<file path="config.mk">
export PLATFORM = asap7
export DESIGN_NAME = jump_lookup_btb
export DESIGN_NICKNAME = d
export VERILOG_FILES = /design/src/rtl/btb_pkg.sv /design/src/rtl/btb_sat_counter.sv /design/src/rtl/jump_lookup_btb.sv
export SDC_FILE = /design/constraint.sdc
export NUM_CORES = 1
export LEC_CHECK = 0
export BUFFER_PORTS_ARGS = -buffer_cell BUFx2_ASAP7_75t_R
export CAP_MARGIN = 0
export CORE_MARGIN = 1
export CORE_UTILIZATION = 45
export CORNER = BC
export CTS_BUF_LIST = BUFx16f_ASAP7_75t_R
export DETAILED_ROUTE_END_ITERATION = 8
export REMOVE_ABC_BUFFERS = 1
export SKIP_CTS_REPAIR_TIMING = 1
export SLEW_MARGIN = 20
export SYNTH_ARGS = -nofsm -noshare
export SYNTH_HDL_FRONTEND = slang
export SYNTH_SLANG_ARGS = --single-unit
</file>
<file path="constraint.sdc">
# times in ps, capacitances in fF
create_clock -name clk -period 360 [get_ports clk]
set_clock_uncertainty 20 [all_clocks]
set_input_delay 18 -clock clk [delete_from_list [all_inputs] [get_ports clk]]
set_output_delay 18 -clock clk [all_outputs]
set_load 2 [all_outputs]
</file>
<file path="src/rtl/btb_pkg.sv">
// -----------------------------------------------------------------------------
// btb_pkg
// Shared constants and types for the jump_lookup_btb branch-target buffer.
//   CNT_W          width of the 2-bit direction counter
//   CNT_STRONG_NT  counter floor (strongly not-taken)
//   CNT_WEAK_T     value loaded into a freshly allocated entry
//   CNT_MAX        counter ceiling (strongly taken)
//   BTB_PC_W       default PC / target width
//   btb_entry_t    packed entry layout {valid, tag, target, cnt} at BTB_PC_W
// -----------------------------------------------------------------------------
package btb_pkg;

   localparam int CNT_W = 2;

   localparam logic [CNT_W-1:0] CNT_STRONG_NT = 2'b00;
   localparam logic [CNT_W-1:0] CNT_WEAK_T    = 2'b10;
   localparam logic [CNT_W-1:0] CNT_MAX       = 2'b11;

   localparam int BTB_PC_W = 8;

   // Entry layout at the default PC width. The top level declares the same
   // layout at its own PC_W so the field order stays identical.
   typedef struct packed {
      logic                valid;
      logic [BTB_PC_W-1:0] tag;
      logic [BTB_PC_W-1:0] target;
      logic [CNT_W-1:0]    cnt;
   } btb_entry_t;

endpackage : btb_pkg

</file>
<file path="src/rtl/btb_sat_counter.sv">
// -----------------------------------------------------------------------------
// btb_sat_counter
// Next-state function of a 2-bit saturating up/down direction counter.
// Purely combinational; the owning entry holds the state.
//   cnt_i  current counter value
//   en_i   1 = step the counter this cycle, 0 = hold
//   up_i   1 = count up (taken), 0 = count down (not taken)
//   cnt_o  next counter value, clamped to [CNT_STRONG_NT, CNT_MAX]
// -----------------------------------------------------------------------------
module btb_sat_counter
   import btb_pkg::*;
(
   input  logic [CNT_W-1:0] cnt_i,
   input  logic             en_i,
   input  logic             up_i,
   output logic [CNT_W-1:0] cnt_o
);

   localparam logic [CNT_W-1:0] CNT_ONE = CNT_W'(1);

   always_comb begin
      // NOTE: cnt_o gets a default before any branch so no path leaves it
      // unassigned; otherwise synthesis infers a latch.
      cnt_o = cnt_i;
      if (en_i) begin
         if (up_i) begin
            if (cnt_i != CNT_MAX) cnt_o = cnt_i + CNT_ONE;
         end else begin
            if (cnt_i != CNT_STRONG_NT) cnt_o = cnt_i - CNT_ONE;
         end
      end
   end

endmodule : btb_sat_counter

</file>
<file path="src/rtl/jump_lookup_btb.sv">
// -----------------------------------------------------------------------------
// jump_lookup_btb
// Fully associative branch-target buffer with 2-bit direction counters.
// Fetch looks up a PC combinationally; execute writes back resolved jumps.
//   clk, rst_n    rising-edge clock, asynchronous active-low reset
//   lk_pc         fetch PC to look up
//   pred_hit      lk_pc matches a valid entry (combinational)
//   pred_taken    counter MSB of the matching entry, 0 on miss
//   pred_target   stored target of the matching entry, 0 on miss
//   pred_index    matching entry index, 0 on miss
//   upd_valid     resolved jump update this cycle
//   upd_pc        PC of the resolved jump
//   upd_taken     actual direction
//   upd_target    actual target
//   flush         invalidate every entry (wins over a same-cycle update)
//   entry_count   registered number of valid entries
//   mispredict    registered pulse: update contradicted the stored prediction
// -----------------------------------------------------------------------------
module jump_lookup_btb
   import btb_pkg::*;
#(
   parameter  int PC_W    = BTB_PC_W,
   parameter  int ENTRIES = 4,
   localparam int IDX_W   = $clog2(ENTRIES)
) (
   input  logic              clk,
   input  logic              rst_n,
   input  logic [PC_W-1:0]   lk_pc,
   output logic              pred_hit,
   output logic              pred_taken,
   output logic [PC_W-1:0]   pred_target,
   output logic [IDX_W-1:0]  pred_index,
   input  logic              upd_valid,
   input  logic [PC_W-1:0]   upd_pc,
   input  logic              upd_taken,
   input  logic [PC_W-1:0]   upd_target,
   input  logic              flush,
   output logic [IDX_W:0]    entry_count,
   output logic              mispredict
);

   localparam int CNTR_W = IDX_W + 1;

   typedef struct packed {
      logic              valid;
      logic [PC_W-1:0]   tag;
      logic [PC_W-1:0]   target;
      logic [CNT_W-1:0]  cnt;
   } entry_t;

   // ---------------------------------------------------------------------
   // State
   // ---------------------------------------------------------------------
   entry_t             entries_q [ENTRIES];
   entry_t             entries_d [ENTRIES];
   logic [IDX_W-1:0]   alloc_ptr_q,   alloc_ptr_d;
   logic [CNTR_W-1:0]  entry_count_q, entry_count_d;
   logic               mispredict_q,  mispredict_d;

   // ---------------------------------------------------------------------
   // Per-entry CAM match and counter next-state
   // ---------------------------------------------------------------------
   logic [ENTRIES-1:0] lk_match;
   logic [ENTRIES-1:0] upd_match;
   logic [ENTRIES-1:0] invalid_vec;
   logic [CNT_W-1:0]   cnt_next [ENTRIES];

   for (genvar gi = 0; gi < ENTRIES; gi++) begin : g_entry
      assign lk_match[gi]    = entries_q[gi].valid && (entries_q[gi].tag == lk_pc);
      assign upd_match[gi]   = entries_q[gi].valid && (entries_q[gi].tag == upd_pc);
      assign invalid_vec[gi] = !entries_q[gi].valid;

      btb_sat_counter u_cnt (
         .cnt_i (entries_q[gi].cnt),
         .en_i  (upd_match[gi]),
         .up_i  (upd_taken),
         .cnt_o (cnt_next[gi])
      );
   end

   // ---------------------------------------------------------------------
   // Lookup: at most one entry matches, so the last-match loop simply
   // selects it; the registered state means no bypass from this cycle's
   // update.
   // ---------------------------------------------------------------------
   always_comb begin
      pred_hit    = |lk_match;
      pred_taken  = 1'b0;
      pred_target = '0;
      pred_index  = '0;
      for (int i = 0; i < ENTRIES; i++) begin
         if (lk_match[i]) begin
            pred_taken  = entries_q[i].cnt[CNT_W-1];
            pred_target = entries_q[i].target;
            pred_index  = IDX_W'(i);
         end
      end
   end

   // ---------------------------------------------------------------------
   // Update-side match result and victim selection
   // ---------------------------------------------------------------------
   logic             upd_hit;
   logic             upd_hit_msb;
   logic             any_invalid;
   logic [IDX_W-1:0] first_invalid;
   logic [IDX_W-1:0] victim;

   always_comb begin
      upd_hit     = |upd_match;
      upd_hit_msb = 1'b0;
      for (int i = 0; i < ENTRIES; i++) begin
         if (upd_match[i]) upd_hit_msb = entries_q[i].cnt[CNT_W-1];
      end

      // Scanning downward leaves the lowest-index invalid entry selected.
      any_invalid   = |invalid_vec;
      first_invalid = '0;
      for (int i = ENTRIES - 1; i >= 0; i--) begin
         if (invalid_vec[i]) first_invalid = IDX_W'(i);
      end

      victim = any_invalid ? first_invalid : alloc_ptr_q;
   end

   // ---------------------------------------------------------------------
   // Next-state
   // ---------------------------------------------------------------------
   always_comb begin
      entries_d    = entries_q;
      alloc_ptr_d  = alloc_ptr_q;
      mispredict_d = 1'b0;

      if (flush) begin
         // Only valid bits and the pointer are cleared; stale tags and
         // counters are harmless behind valid=0.
         for (int i = 0; i < ENTRIES; i++) entries_d[i].valid = 1'b0;
         alloc_ptr_d = '0;
      end else if (upd_valid) begin
         if (upd_hit) begin
            for (int i = 0; i < ENTRIES; i++) begin
               if (upd_match[i]) begin
                  entries_d[i].cnt = cnt_next[i];
                  if (upd_taken) entries_d[i].target = upd_target;
               end
            end
            mispredict_d = (upd_hit_msb != upd_taken);
         end else if (upd_taken) begin
            entries_d[victim] = '{valid: 1'b1, tag: upd_pc, target: upd_target,
                                  cnt: CNT_WEAK_T};
            // ENTRIES is a power of two, so the natural IDX_W-bit wrap is
            // the modulo-ENTRIES increment.
            if (!any_invalid) alloc_ptr_d = alloc_ptr_q + IDX_W'(1);
            mispredict_d = 1'b1;
         end
      end

      // Popcount of the post-edge valid bits.
      entry_count_d = '0;
      for (int i = 0; i < ENTRIES; i++) begin
         entry_count_d = entry_count_d + CNTR_W'(entries_d[i].valid);
      end
   end

   // ---------------------------------------------------------------------
   // Registers
   // ---------------------------------------------------------------------
   // NOTE: the entry array is reset along with the control flops because a
   // reset must leave tags, targets and counters at zero, not just valids;
   // all state updates use non-blocking assignment.
   always_ff @(posedge clk or negedge rst_n) begin
      if (!rst_n) begin
         for (int i = 0; i < ENTRIES; i++) entries_q[i] <= '0;
         alloc_ptr_q   <= '0;
         entry_count_q <= '0;
         mispredict_q  <= 1'b0;
      end else begin
         for (int i = 0; i < ENTRIES; i++) entries_q[i] <= entries_d[i];
         alloc_ptr_q   <= alloc_ptr_d;
         entry_count_q <= entry_count_d;
         mispredict_q  <= mispredict_d;
      end
   end

   assign entry_count = entry_count_q;
   assign mispredict  = mispredict_q;

endmodule : jump_lookup_btb

</file>
<file path="asap7_excerpts/config.mk">
# Excerpt of asap7/config.mk
# A value set with ?= is a default, which the design's own settings replace.
export DONT_USE_CELLS          = *x1p*_ASAP7* *xp*_ASAP7*
export DONT_USE_CELLS          += SDF* ICG*
export PLACE_DENSITY ?= 0.60
export MIN_ROUTING_LAYER       ?= M2
export MIN_CLK_ROUTING_LAYER   ?= M4
export MAX_ROUTING_LAYER       ?= M7
</file>
<file path="asap7_excerpts/tech.lef">
# Excerpt of asap7/lef/asap7_tech_1x_201209.lef
LAYER M2
  TYPE ROUTING ;
  DIRECTION HORIZONTAL ;
  WIDTH 0.018 ;
  PITCH 0.045 0.036 ;
END M2
LAYER M3
  TYPE ROUTING ;
  DIRECTION VERTICAL ;
  PITCH 0.036 ;
  WIDTH 0.018 ;
END M3
LAYER M4
  TYPE ROUTING ;
  DIRECTION HORIZONTAL ;
  PITCH 0.048 ;
  WIDTH 0.024 ;
END M4
LAYER M5
  TYPE ROUTING ;
  DIRECTION VERTICAL ;
  PITCH 0.048 ;
  WIDTH 0.024 ;
END M5
LAYER M6
  TYPE ROUTING ;
  DIRECTION HORIZONTAL ;
  PITCH 0.064 ;
  WIDTH 0.032 ;
END M6
LAYER M7
  TYPE ROUTING ;
  DIRECTION VERTICAL ;
  PITCH 0.064 ;
  WIDTH 0.032 ;
  TYPE ROUTING ;
  DIRECTION VERTICAL ;
END M7
# Excerpt of asap7/lef/asap7sc7p5t_28_R_1x_220121a.lef
SITE asap7sc7p5t
  CLASS CORE ;
  SIZE 0.054 BY 0.270 ;
END asap7sc7p5t
</file>
<file path="asap7_excerpts/setRC.tcl">
# Excerpt of asap7/setRC.tcl
# Resistance in kohm and capacitance in fF, per um of wire. Final timing uses extracted values instead.
set_layer_rc -layer M2 -resistance 4.62311E-02 -capacitance 1.84542E-01
set_layer_rc -layer M3 -resistance 3.63251E-02 -capacitance 1.53955E-01
set_layer_rc -layer M4 -resistance 2.03083E-02 -capacitance 1.89434E-01
set_layer_rc -layer M5 -resistance 1.93005E-02 -capacitance 1.71593E-01
set_layer_rc -layer M6 -resistance 1.18619E-02 -capacitance 1.76146E-01
set_layer_rc -layer M7 -resistance 1.25311E-02 -capacitance 1.47030E-01
set_wire_rc -signal -resistance 3.23151E-02 -capacitance 1.73323E-01
set_wire_rc -clock -resistance 5.13971E-02 -capacitance 1.44549E-01
</file>
<file path="asap7_excerpts/cells.lib">
/* Parts of the Liberty data used for synthesis and timing (excerpt, values as in the source). It
   holds, for a selection of cell families, the type with the most instances after synthesis (run
   1). Some cells of the worst setup path after layout (run 1) are included. Some of that path's
   arcs have their delay table, with only the index points near the path's slews and loads. Where
   several tables fit an arc's edges, the slowest sets its delay; tables that set no delay on this
   path are left out. The other tables are samples, cut to their first index points. Units and
   nominal conditions, the same in each file, are given once. Other cells, attributes and tables are
   omitted. */
/* asap7/lib/NLDM/asap7sc7p5t_AO_RVT_FF_nldm_211120.lib.gz */
library (asap7sc7p5t_AO_RVT_FF_nldm_211120) {
  delay_model : table_lookup;
  capacitive_load_unit (1,ff);
  leakage_power_unit : "1pW";
  time_unit : "1ps";
  voltage_unit : "1V";
  input_threshold_pct_fall : 50;
  input_threshold_pct_rise : 50;
  nom_temperature : 0;
  nom_voltage : 0.77;
  output_threshold_pct_fall : 50;
  output_threshold_pct_rise : 50;
  slew_lower_threshold_pct_fall : 10;
  slew_lower_threshold_pct_rise : 10;
  slew_upper_threshold_pct_fall : 90;
  slew_upper_threshold_pct_rise : 90;
  operating_conditions (PVT_0P77V_0C) {
    process : 1;
    temperature : 0;
    voltage : 0.77;
  }
  lu_table_template (delay_template_7x7_x1) {
    variable_1 : input_net_transition;
    variable_2 : total_output_net_capacitance;
  }
  cell (AO21x1_ASAP7_75t_R) {
    area : 0.08748;
    leakage_power () {
      value : 82.0151;
    }
    pin (Y) {
      direction : output;
      function : "(A1 * A2) + (B)";
      timing () {
        related_pin : "B";
        timing_sense : positive_unate;
        timing_type : combinational;
        when : "(!A1 * A2)";
        cell_fall (delay_template_7x7_x1) {
          index_1 ("5, 10, 20, 40, 80");
          index_2 ("0.72, 1.44, 2.88");
          values ( \
            "14.9859, 17.1689, 20.9613", \
            "16.1007, 18.2854, 22.0666", \
            "18.1893, 20.3957, 24.1997", \
            "21.4145, 23.7052, 27.5874", \
            "26.231, 28.6314, 32.6428" \
          );
        }
      }
    }
    pin (A1) {
      direction : input;
      capacitance : 0.620008;
    }
    pin (A2) {
      direction : input;
      capacitance : 0.634173;
    }
    pin (B) {
      direction : input;
      capacitance : 0.634463;
    }
  }
}
/* asap7/lib/NLDM/asap7sc7p5t_INVBUF_RVT_FF_nldm_220122.lib.gz */
library (asap7sc7p5t_INVBUF_RVT_FF_nldm_211120) {
  cell (INVx1_ASAP7_75t_R) {
    area : 0.04374;
    leakage_power () {
      value : 32.6162;
    }
    pin (Y) {
      direction : output;
      function : "!A";
    }
    pin (A) {
      direction : input;
      capacitance : 0.683716;
    }
  }
}
/* asap7/lib/NLDM/asap7sc7p5t_OA_RVT_FF_nldm_211120.lib.gz */
library (asap7sc7p5t_OA_RVT_FF_nldm_211120) {
  lu_table_template (delay_template_7x7_x1) {
    variable_1 : input_net_transition;
    variable_2 : total_output_net_capacitance;
  }
  cell (OA33x2_ASAP7_75t_R) {
    area : 0.1458;
    pin (Y) {
      direction : output;
      function : "(A1 * B1) + (A1 * B2) + (A1 * B3) + (A2 * B1) + (A2 * B2) + (A2 * B3) + (A3 * B1) + (A3 * B2) + (A3 * B3)";
      timing () {
        related_pin : "A2";
        timing_sense : positive_unate;
        timing_type : combinational;
        when : "(!A1 * !A3 * B1 * B2 * B3)";
        cell_fall (delay_template_7x7_x1) {
          index_1 ("10, 20, 40");
          index_2 ("5.76, 11.52, 23.04");
          values ( \
            "38.0247, 46.0349, 60.2781", \
            "40.2847, 48.3099, 62.5382", \
            "44.931, 52.9519, 67.2155" \
          );
        }
      }
    }
    pin (A1) {
      direction : input;
      capacitance : 0.578531;
    }
    pin (A2) {
      direction : input;
      capacitance : 0.549407;
    }
    pin (A3) {
      direction : input;
      capacitance : 0.613542;
    }
    pin (B1) {
      direction : input;
      capacitance : 0.612837;
    }
    pin (B2) {
      direction : input;
      capacitance : 0.593412;
    }
    pin (B3) {
      direction : input;
      capacitance : 0.648884;
    }
  }
}
/* asap7/lib/NLDM/asap7sc7p5t_SIMPLE_RVT_FF_nldm_211120.lib.gz */
library (asap7sc7p5t_SIMPLE_RVT_FF_nldm_250407) {
  lu_table_template (delay_template_7x7) {
    variable_1 : input_net_transition;
    variable_2 : total_output_net_capacitance;
  }
  cell (OR5x1_ASAP7_75t_R) {
    area : 0.11664;
    pin (Y) {
      direction : output;
      function : "(A) + (B) + (C) + (D) + (E)";
      timing () {
        related_pin : "E";
        timing_sense : positive_unate;
        timing_type : combinational;
        cell_fall (delay_template_7x7) {
          index_1 ("5, 10");
          index_2 ("1.44, 2.88, 5.76");
          values ( \
            "34.6834, 39.835, 48.3359", \
            "35.5111, 40.6736, 49.1681" \
          );
        }
      }
    }
    pin (A) {
      direction : input;
      capacitance : 0.56734;
    }
    pin (B) {
      direction : input;
      capacitance : 0.522478;
    }
    pin (C) {
      direction : input;
      capacitance : 0.520474;
    }
    pin (D) {
      direction : input;
      capacitance : 0.52088;
    }
    pin (E) {
      direction : input;
      capacitance : 0.561649;
    }
  }
  cell (XOR2x2_ASAP7_75t_R) {
    area : 0.16038;
    pin (Y) {
      direction : output;
      function : "(A * !B) + (!A * B)";
      timing () {
        related_pin : "B";
        timing_sense : non_unate;
        timing_type : combinational;
        cell_rise (delay_template_7x7) {
          index_1 ("10, 20");
          index_2 ("1.44, 2.88, 5.76");
          values ( \
            "25.3921, 28.0178, 32.4869", \
            "28.3523, 30.9757, 35.4471" \
          );
        }
      }
    }
    pin (A) {
      direction : input;
      capacitance : 0.995826;
    }
    pin (B) {
      direction : input;
      capacitance : 1.08174;
    }
  }
}
/* asap7/lib/NLDM/asap7sc7p5t_SEQ_RVT_FF_nldm_220123.lib */
library (asap7sc7p5t_SEQ_RVT_FF_nldm_220123) {
  power_lut_template (passive_power_template_7x1) {
    variable_1 : input_transition_time;
  }
  cell (DFFASRHQNx1_ASAP7_75t_R) {
    area : 0.37908;
    leakage_power () {
      value : 190.671;
    }
    pin (QN) {
      direction : output;
      function : "IQN";
    }
    pin (CLK) {
      direction : input;
      capacitance : 0.503152;
      internal_power () {
        when : "(!D * !RESETN * !SETN * !QN)";
        rise_power (passive_power_template_7x1) {
          index_1 ("5, 10, 20");
          values ( \
            "0.3345, 0.32966, 0.324972" \
          );
        }
      }
    }
    pin (D) {
      direction : input;
      capacitance : 0.623429;
    }
    pin (RESETN) {
      direction : input;
      capacitance : 0.802909;
    }
    pin (SETN) {
      direction : input;
      capacitance : 1.16446;
    }
    ff (IQN,IQNN) {
      clear : "!SETN";
      clocked_on : "CLK";
      next_state : "!D";
      preset : "!RESETN";
    }
  }
}
</file>
* After elaboration in Yosys (flattened, before gate mapping) *
Cells that the tools add are included.

cells by class
  $add $sub $neg = 12
  multipliers = 0
  bitwise gates (word level) = 3
  div/mod/pow operators = 0
  shift-type cells = 0
  $lt $le $gt $ge = 2
  reductions and logical operators = 33
  eq/ne operators = 31
  multiplexer cells = 63

operator list
  operator                                                             number
  76-bit 2-to-1 mux                                                    2
  10-bit 2-to-1 mux                                                    8
  76-bit bitwise mux                                                   1
  8-bit equality test                                                  8
  2-bit 2-to-1 mux                                                     24
  8-bit 2-to-1 mux                                                     5
  19-bit demux with 2-bit select                                       1
  9-bit 2-to-1 mux                                                     4
  6-bit AND reduction                                                  4
  2-bit != test (second input constant)                                10
  5-bit AND reduction                                                  4
  19-bit 2-to-1 mux                                                    1
  1-bit 2-to-1 mux                                                     17
  2-bit nonzero test                                                   7
  3-bit by 2-bit != test with 1-bit output (second input constant)     4
  3-bit != test (second input constant)                                4
  4-bit OR reduction                                                   3
  2-bit by 1-bit adder with 2-bit output (second input constant)       5
  1-bit logical AND                                                    9
  2-bit by 1-bit != test with 1-bit output (second input constant)     4
  4-bit AND reduction                                                  2
  2-bit by 1-bit subtractor with 2-bit output (second input constant)  4
  1-bit logical NOT                                                    4
  2-bit by 1-bit adder with 3-bit output                               1
  7 further kinds                                                      8

storage, ports and cells
  memories kept = 0
  word-level logic and storage cells = 163
  RAM bits = 0
  register bits = 82
  latch bits = 0
  bits in read-only memories = 0
  output and inout port bits = 16

* Depth between registers and ports, before layout *
Gate-level depths: netlist (run 1).

  depth after elaboration = 18
  depth in mapped cells = 11

* Hierarchy *
Synthesis (run 1) repeated with hierarchy kept, for this count alone.

second synthesis, totals
  cell total of the unflattened synthesis = 548
  area total of the unflattened synthesis = 79.213 sq um

by module, submodules not included
  module           area each (sq um)  times used  cells each
  jump_lookup_btb  76.472             1           516
  btb_sat_counter  0.685              4           8

* Worst setup path after synthesis (run 1) *
OpenSTA, ideal clock, no wires.

  path kind = register to register
  start = register, netlist name entries_q[10]
  end = register entry_count_q[1] (netlist: entry_count[1])
  clock period less this slack = 343.1 ps
  setup time = 14.7 ps
  cell stages (with the launch flop) = 11
  data arrival time = 308.4 ps
  setup slack = 16.9 ps
  data required time = 325.3 ps
  path buffers = 2
  path through = DFFASRHQNx1 > XNOR2x2 > OR5x1 > OR3x1 > BUFx3 > AND4x2 > BUFx6f > AO32x1 > FAx1 > AO21x1 > XOR2x2

RTL lines
  item                    line                    text
  end signal: assignment  jump_lookup_btb.sv:180  entry_count_q <= entry_count_d;
  end: declaration        jump_lookup_btb.sv:57   logic [CNTR_W-1:0] entry_count_q, entry_count_d;

* Use of the excerpt's cells after synthesis (run 1) *
cells by type
  cell type                      number  area of all instances (sq um)
  DFFASRHQNx1                    82      31.085
  INVx1                          69      3.018
  AO21x1                         66      5.774
  XOR2x2                         36      5.774
  OR5x1                          7       0.816
  OA33x2                         3       0.437
  types not in the excerpt (44)  417     48.143
  all cells                      680     95.047

* Worst setup path after layout (run 1), arc by arc *
With extracted wires. A load is pins plus wire; the timer also models wire resistance, so a delay can differ from the table's value at that load.

start of the path
  path kind = register to register
  clock arrival at the launching flip-flop = 38.0 ps

arc by arc
  cell type    arc      edges       input wire delay (ps)  slew at the input (ps)  output load (fF)  arc delay (ps)
  DFFASRHQNx1  CLK->QN  rise->rise  0.0                    9.2                     4.42              52.6
  XNOR2x2      A->Y     rise->fall  0.2                    37.4                    1.54              31.2
  OR5x1        E->Y     fall->fall  0.1                    9.3                     2.03              37.3
  OA33x2       A2->Y    fall->fall  0.5                    19.4                    5.76              39.5
  AND3x2       C->Y     fall->fall  1.2                    24.4                    1.51              19.2
  AO21x1       B->Y     fall->fall  0.1                    7.2                     2.64              20.7
  FAx1         CI->SN   fall->fall  0.3                    17.5                    2.06              46.6
  AO21x1       B->Y     fall->fall  0.2                    44.7                    2.32              26.6
  XOR2x2       B->Y     fall->rise  0.2                    15.8                    0.75              25.8

end of the path
  data arrival time = 340.3 ps
  data required time = 363.4 ps
  setup slack = 23.1 ps

==> results of run 1 <==
[flip-flops by register name, summed over array words and instances (netlist names)]
signal and cells:
entry_count 3, mispredict 1, alloc_ptr_q 2, entries_q 76
[worst max-delay path: stages (launching register included)]
cell,delay (ps)
DFFASRHQNx1,53
XNOR2x2,31
OR5x1,37
OA33x2,40
AND3x2,19
AO21x1,21
FAx1,47
AO21x1,27
XOR2x2,26
[cells by family (layout without fill, tap and decap cells)]
kind of cell / after synthesis / in the layout / share of synthesized area (%)
flops: 82 / 82 / 32.70
compound gates: 156 / 156 / 19.57
xor+xnor: 82 / 82 / 13.87
fa+ha+maj: 1 / 1 / 0.2148
buf+inv: 112 / 175 / 8.115
simple gates: 246 / 246 / 25.48
other cells: 1 / 82 / 0.04602
[cells in the final DEF, fill, tap and decap left out, types with 2 or more instances in the layout]
| master | netlist | routed |
|---|---|---|
| AND2x2 | 19 | 19 |
| AND3x1 | 42 | 42 |
| AND4x1 | 44 | 44 |
| AND4x2 | 3 | 3 |
| AND5x1 | 6 | 6 |
| AO21x1 | 66 | 66 |
| AO21x2 | 8 | 8 |
| AO31x2 | 7 | 7 |
| AO32x1 | 5 | 5 |
| AO33x2 | 3 | 3 |
| AOI211x1 | 3 | 3 |
| AOI21x1 | 7 | 7 |
| AOI22x1 | 4 | 4 |
| BUFx16f | 0 | 9 |
| BUFx2 | 20 | 74 |
| BUFx3 | 5 | 15 |
| DFFASRHQNx1 | 82 | 82 |
| INVx1 | 69 | 70 |
| INVx5 | 0 | 4 |
| NAND2x1 | 44 | 44 |
| NAND3x1 | 4 | 4 |
| NAND3x2 | 3 | 3 |
| NOR2x1 | 22 | 22 |
| NOR3x1 | 5 | 5 |
| OA21x2 | 23 | 23 |
| OA31x2 | 10 | 10 |
| OA33x2 | 3 | 3 |
| OAI21x1 | 5 | 5 |
| OAI22x1 | 4 | 4 |
| OR2x2 | 5 | 5 |
| OR3x1 | 25 | 25 |
| OR4x1 | 14 | 14 |
| OR5x1 | 7 | 7 |
| TIEHIx1 | 1 | 82 |
| XNOR2x1 | 2 | 2 |
| XNOR2x2 | 44 | 44 |
| XOR2x2 | 36 | 36 |
[per-layer routing]
| metal | share of wire [%] | vias up | GRT usage [%] |
|---|---|---|---|
| M3 | 49 | 500 | 19.39 |
| M7 | 0 | - | 0 |
| M5 | 2.2 | 0 | 2.252 |
| M1 | - | 2585 | - |
| M2 | 39 | 4050 | 23.79 |
| M6 | 0 | 0 | 0 |
| M4 | 9.9 | 56 | 2.429 |
[cell type report]
cell class	instances	area, um^2	area share [%]
Tap cell	106	3.091	2.873
Clock inverter	7	0.8456	0.7861
Tie cell	82	3.587	3.334
Multi-Input combinational cell	485	56.21	52.25
Clock buffer	9	2.887	2.684
Inverter	69	3.018	2.806
Sequential cell	82	31.08	28.90
Timing Repair Buffer	90	6.853	6.370
[cells in the mapped netlist (all sizes together) (2+ instances only)]
| library cell | count | area [um^2] |
|---|---|---|
| OR4 | 14 | 1.429 |
| DFFASRHQN | 82 | 31.08 |
| NAND2 | 45 | 3.995 |
| AOI21 | 7 | 0.8165 |
| AND5 | 6 | 0.6998 |
| AND2 | 19 | 1.662 |
| OAI21 | 5 | 0.5832 |
| OR3 | 26 | 2.318 |
| OA33 | 3 | 0.4374 |
| NOR3 | 5 | 0.8019 |
| INV | 69 | 3.018 |
| XOR2 | 36 | 5.774 |
| AO33 | 3 | 0.4374 |
| AOI211 | 3 | 0.5249 |
| OA21 | 23 | 2.347 |
| BUF | 43 | 4.695 |
| OR5 | 7 | 0.8165 |
| XNOR2 | 46 | 7.407 |
| OA31 | 10 | 2.187 |
| AO22 | 2 | 0.2770 |
| AO21 | 74 | 6.590 |
| NOR2 | 22 | 1.925 |
| AND3 | 43 | 3.776 |
| AO31 | 7 | 1.633 |
| AO32 | 5 | 0.5832 |
| AND4 | 47 | 4.841 |
| OAI22 | 4 | 0.5832 |
| NAND3 | 7 | 1.516 |
| OR2 | 5 | 0.4374 |
| AOI22 | 4 | 0.5832 |
[power groups by stage]
stage,Clock [uW],Sequential [uW],Combinational (uW)
global route,421,360,332
finish,407,357,322
CTS,410,357,312
floorplan,0,360,248
detailed placement,0,362,311
global placement,0,361,309
[worst min path at each step]
stage,startpoint,to,cells after the start
2_1_floorplan,rst_n,alloc_ptr_q[0],0
3_3_place_gp,flush,alloc_ptr_q[1],3
3_5_place_dp,flush,alloc_ptr_q[1],3
4_1_cts,flush,alloc_ptr_q[1],3
5_1_grt,upd_pc[2],entries_q[50],3
6_report,upd_pc[2],entries_q[50],3
[through the flow]
step / cell area (um^2) / cells
floorplan: 93.90 / 718
global placement: 101.7 / 884
detailed placement: 101.7 / 884
CTS: 105.4 / 900
global route: 107.6 / 930
finish: 107.6 / 930
==> results.toml, run 1 <==
[routing]
vias = 7191
drc = 0
wl_m4_um = 224
post_drt_wl_per_cell_um = 2.437
firstDrtPassIters = 4
vias_per_cell = 7.732
drt_iter0_drc = 140
drtAntennaViolNets = 0
wirelength_mm = 2.266
drt-m2-wl_um = 886
m3_length_mm = 1.106

[die]
die_y_um = 16.53
start_util_pct = 45.90
die-area_um2 = 273.3
ioPinCount = 45
die_x_um = 16.53
coreArea_um2 = 207.1
placementRows = 53

[critical_path]
critical_path_required_ps = 363
crit_start = "entries_q[12]"
crit_fanout = 6
crit_type = "reg -> reg"
r2r_setup_slack_ps = 23
start_kind = "flop"
rr_endpoint = "entry_count[1]"
r2r-start = "entries_q[12]"
r2r_cells = 8
cp-endpoint = "entry_count[1]"
arrival_ps = 340
cp-end-kind = "flop"

[sta]
worstMarginPinSlew_ps = 183.4
hold_slack_ps = 1.289
fmax_mhz = 2968
finalSetupViolations = 0
maxSlewHeadroom_pct = 42.68
worst_slack_ps = 23.09
fin_crit_ps = 336.9
finalSetupTns_ps = 0
finalCritPeriodShare_pct = 93.59
hold_violations = 0
drv_slew = 0
rsz0062_at_grt = "no"

[clock_tree]
clock_latency_ps = 39
clock_sinks = 82
cts_buffer_depth = 2
htree_num_levels = 3
clkTransAtPathRegs_ps = 10
numCtsBuffers = 9
cts_tree = "done"
root_buffer = "BUFx16f"

[synth]
syn-instance-count = 680
yosys_warnings = 1
ys_types = 50
ys_seq_elements = 82
syn-cell-area_um2 = 95.05
synthArstFlopShare_pct = 100.0
synth.avg_cell_area_um2 = 0.1398
ys.flop_type = "DFFASRHQNx1"
synth-seq-area-share_pct = 32.70

[layout]
nNetsFinal = 849
drive_above_1_share_pct = 33.62
area_growth_pct = 13.18
fill_cells = 1088
diodes = 0
postLayoutCoreUtil_pct = 51.94

[pwr]
p_comb_share_pct = 29.6
seqPwrFrac_pct = 32.9
max-vdd-ir-drop_uv = 5405
powerDensity_nw_per_um2 = 10100
p_sw_uw = 359.6
p_clk_share_pct = 37.5
intPower_uw = 726.3
switching_share_pct = 33.12
p_total_uw = 1086
leakagePower_uw = 0.06256

[placement]
gp_congestion = 0.5891
dpl.hpwl_mm = 1.686
dp_slack_ps = 28.26
portBuffers = 44

[global_routing]
grt_pass1_vias = 6063
overflow = 0
grt_max_degree = 51
grt_usage_pct = 9.803
grt_pass1_wl_mm = 3.386

[hold_path]
hold_class = "in -> reg"

[outcome]
status = "finished, final reports clean"

[flow_run]
maxCapViolations = 0
Power figures use the tool's default switching activity.
==> inputs of run 2 (changes only) <==
CORE_MARGIN = 1.2   (was 1)
TNS_END_PERCENT = 30   (was default)
==> run 2 against run 1 <==
Compared with the run above:
- core utilization about the same
- die area grew 4.9%
- final area about the same
- sequential power is essentially flat
- cell count down 0.11%
- wire length grew 1.1%
==> results.toml, run 2 (synthesized netlist as in run 1, its figures left out) <==
[critical_path]
cp_common_cell = "AO21x1"
crit_fanout = 6
cp_slowest_stage_delay_ps = 52
critical_path_required_ps = 364
cp-end-kind = "flop"
crit_family = "compound AO/OA/AOI/OAI gates"
crit_slowest_cell = "DFFASRHQNx1"
start_kind = "flop"
arrival_ps = 337
crit_type = "reg -> reg"
cp_num_buf_inv = 0
crit_path_cell_trace = "XNOR2x2 > OR5x1 > OA33x2 > AND3x2 > AO21x1 > FAx1 > AO21x1 > XOR2x2"

[layout]
nNetsFinal = 848
postLayoutCoreUtil_pct = 51.89
fill_cells = 1113
drive_above_1_share_pct = 33.66
area_growth_pct = 13.07
top_register = "entries_q"
layout_common_cells = "82 x DFFASRHQNx1, 82 x TIEHIx1, 74 x BUFx2, 69 x INVx1, 66 x AO21x1"
diodes = 0
final_area_um2 = 107.5
largest_reg_flops = 76

[sta]
finalSetupViolations = 0
rsz0062_at_grt = "no"
maxSlewHeadroom_pct = 44.20
fmax_mhz = 3000
fin_crit_ps = 333.3
finalSetupTns_ps = 0
drv_slew = 0
worstMarginPinSlew_ps = 178.5
finalCritPeriodShare_pct = 92.59
hold_slack_ps = 1.618
hold_violations = 0

[routing]
post_drt_wl_per_cell_um = 2.466
firstDrtPassIters = 4
drtAntennaViolNets = 0
drc = 0
drt_iter0_drc = 222
vias = 7115
vias_per_cell = 7.659
wirelength_mm = 2.291

[die]
die_y_um = 16.93
start_util_pct = 45.90
coreArea_um2 = 207.1
die_x_um = 16.93
ioPinCount = 45
placementRows = 53
die-area_um2 = 286.7

[global_routing]
grt_pass1_wl_mm = 3.470
grt_pass1_vias = 6258
overflow = 0
grt_usage_pct = 9.686
grt_max_degree = 83

[clock_tree]
htree_num_levels = 3
clock_sinks = 82
numCtsBuffers = 9
clkTransAtPathRegs_ps = 12
clock_latency_ps = 39
cts_buffer_depth = 2
root_buffer = "BUFx16f"
cts_tree = "done"

[pwr]
p_total_uw = 1081
powerDensity_nw_per_um2 = 10060
leakagePower_uw = 0.06248
max-vdd-ir-drop_uv = 3780

[placement]
postPlaceCellArea_um2 = 101.6
portBuffers = 44
gp_congestion = 0.5795
dpl.hpwl_mm = 1.681

[hold_path]
hold_class = "in -> async"

[flow_run]
maxCapViolations = 0

[outcome]
status = "finished, final reports clean"
## run 2: changes by cell type in the layout (fill, tap and decap cells not counted)
cell   change
INVx1      -1
INVx4      +1
BUFx3      -1
INVx2      +2
INVx3      -1
INVx5      -1
## run 2: layout make-up
class                      count  area, um^2  share of cell area, %
clock inverter                 7      0.8311                 0.7733
inverter                      69       3.018                  2.808
sequential                    82       31.08                  28.92
multi-input combinational    485       56.21                  52.30
tap                          106       3.091                  2.876
timing repair buffer          89       6.765                  6.295
tie                           82       3.587                  3.337
clock buffer                   9       2.887                  2.686
## run 2: worst register-to-register path, stage delays in order (launching register included)
cell         delay, ps
DFFASRHQNx1         52
XNOR2x2             32
OR5x1               36
OA33x2              40
AND3x2              20
AO21x1              21
FAx1                45
AO21x1              26
XOR2x2              26
## run 2: where the power goes
part           switching [uW]  internal (uW)
clock                     167            239
combinational             145            172
sequential               44.8            313
## run 2: path summary, 6_finish.rpt
path	start	to	slack (ps)	cells after the start
min reg2reg	entries_q[0]	entries_q[0]	26	1
max reg2reg	entries_q[10]	entry_count[1]	27	8
min	rst_n	entries_q[1]	2	4
min in group clk	flush	alloc_ptr_q[0]	3	4
max	entries_q[10]	entry_count[1]	27	8
max in group asynchronous	rst_n	entries_q[13]	265	4
## run 2: through the flow
stage                     instances  setup slack, ps
final                           929            26.67
after global placement          883            32.21
after detailed placement        883            31.17
after CTS                       899            27.48
after floorplan                 718            14.19
after global routing            929            21.26
## run 2: per-layer routing
layer	wire, um	vias to the layer above	share of wire [%]	track usage [%]
M1	-	2581	-	-
M2	882	4040	38	22.29
M3	1183	456	52	20.51
M4	186	38	8.1	1.945
M5	39	0	1.7	2.218
M6	0	0	0	0
M7	0	-	0	0
==> inputs of run 3 (changes only) <==
BUFFER_PORTS_ARGS = -buffer_cell BUFx4_ASAP7_75t_R   (was -buffer_cell BUFx2_ASAP7_75t_R)
GPL_ROUTABILITY_DRIVEN = 0   (was default)
==> run 3 against run 2 <==
Compared with the run above:
- critical path depth unchanged
- hold slack got worse by 3.0 ps
- fmax decreased by 0.38%
- core utilization increased by 0.32 points
- largest power group unchanged
- sequential power about the same
- non-clock buffer count decreased by 7
- first-iteration DRC count decreased by 9.0%
- cell count decreased by 0.75%
- global-route usage about the same
- largest cell class unchanged
- clock-buffer cell count unchanged
- the flow now finishes with violations (hold timing)
- critical path type unchanged
- combinational power about the same
- total power increased by 0.38%
- critical endpoint unchanged
==> results.toml, run 3 (synthesized netlist as in run 1, its figures left out) <==
[sta]
finalCritPeriodShare_pct = 92.95
rsz0062_at_grt = "no"
maxSlewHeadroom_pct = 39.10
hold_slack_ps = -1.363
hold_violations = 1
fin_crit_ps = 334.6
finalSetupViolations = 0
drv_slew = 0
fmax_mhz = 2988
finalSetupTns_ps = 0
worstMarginPinSlew_ps = 194.9

[outcome]
status = "finished with violations"
violations = "hold timing"

[routing]
wirelength_mm = 2.276
drc = 0
drtAntennaViolNets = 0
drt_iter0_drc = 202
post_drt_wl_per_cell_um = 2.469
vias_per_cell = 7.551
vias = 6962
firstDrtPassIters = 4

[critical_path]
crit_fanout = 6
cp-end-kind = "flop"
cp_slowest_stage_delay_ps = 52
cp_num_cells = 8
critical_path_required_ps = 364
crit_family = "compound AO/OA/AOI/OAI gates"
r2r_cells = 8
crit_path_cell_trace = "XNOR2x2 > OR5x1 > OA33x2 > AND3x2 > AO21x1 > FAx1 > AO21x1 > XOR2x2"
crit_type = "reg -> reg"
crit_slowest_cell = "DFFASRHQNx1"
start_kind = "flop"
cp_num_buf_inv = 0
cp_common_cell = "AO21x1"
arrival_ps = 338

[global_routing]
m3_usage_pct = 19.49
overflow = 0
grt_max_degree = 83
busiest_layer = "M2"
grt_pass1_wl_mm = 3.486
grt_usage_pct = 9.653
globalRoutem2Util_pct = 22.98
grt_pass1_vias = 6226
use_m4_pct = 2.452

[placement]
postPlaceCellArea_um2 = 102.4
dpl.hpwl_mm = 1.647
portBuffers = 44
placedCellCount = 879

[die]
start_util_pct = 45.90
die_x_um = 16.93
die_y_um = 16.93
die-area_um2 = 286.7
placementRows = 53
ioPinCount = 45
coreArea_um2 = 207.1

[layout]
final_area_um2 = 108.1
drive_above_1_share_pct = 33.09
diodes = 0
nNetsFinal = 841
area_growth_pct = 13.78
top_register = "entries_q"
postLayoutCoreUtil_pct = 52.22
fin_cells = 922
layout_common_cells = "82 x DFFASRHQNx1, 82 x TIEHIx1, 69 x INVx1, 66 x AO21x1"
largest_reg_flops = 76

[clock_tree]
clock_sinks = 82
clkTransAtPathRegs_ps = 10
cts_tree = "done"
cts_buffer_depth = 2
clock_latency_ps = 39
htree_num_levels = 3
root_buffer = "BUFx16f"
numCtsBuffers = 9

[pwr]
max-vdd-ir-drop_uv = 3922
leakagePower_uw = 0.06341
powerDensity_nw_per_um2 = 10040

[flow_run]
maxCapViolations = 0

[hold_path]
hold_class = "in -> async"
[run 3: area by class of cell]
type                       instances  area, um^2
tap                              106       3.091
fill                            1114       98.95
sequential                        82       31.08
timing repair buffer              82       7.421
tie                               82       3.587
inverter                          69       3.018
clock inverter                     7      0.8456
multi-input combinational        485       56.21
clock buffer                       9       2.887
[run 3: worst paths after layout]
| check | startpoint | to | slack [ps] |
|---|---|---|---|
| min in group clk | upd_target[0] | entries_q[2] | 1 |
| max in group asynchronous | rst_n | entries_q[71] | 274 |
| worst max register to register | entries_q[12] | entry_count[1] | 25 |
| worst max-delay path | entries_q[12] | entry_count[1] | 25 |
| worst min register to register | entries_q[0] | entries_q[0] | 26 |
| worst min-delay path | rst_n | entries_q[1] | -1 |
[run 3: metrics by stage]
| stage | setup WS, ps | hold slack [ps] | total power, uW |
|---|---|---|---|
| 6_report | 25.38 | -1.363 | 1085 |
| 5_1_grt | 17.43 | 0.4044 | 1115 |
| 3_5_place_dp | 29.13 | 23.87 | 673.0 |
| 2_1_floorplan | 14.19 | -18.90 | 608.0 |
| 3_3_place_gp | 32.95 | 23.02 | 670.0 |
| 4_1_cts | 22.87 | -18.27 | 1080 |
[run 3: power by group]
group,switching [uW],internal [uW],total (uW)
clock,168,240,408
combinational,144,175,319
sequential,46.0,313,359
[run 3: per-layer routing]
layer | routed length (um) | part of all wire, % | vias to the layer above
M1 | - | - | 2569
M2 | 884 | 39 | 3917
M3 | 1134 | 50 | 432
M4 | 211 | 9.3 | 44
M5 | 46 | 2.0 | 0
M6 | 0 | 0 | 0
M7 | 0 | 0 | -
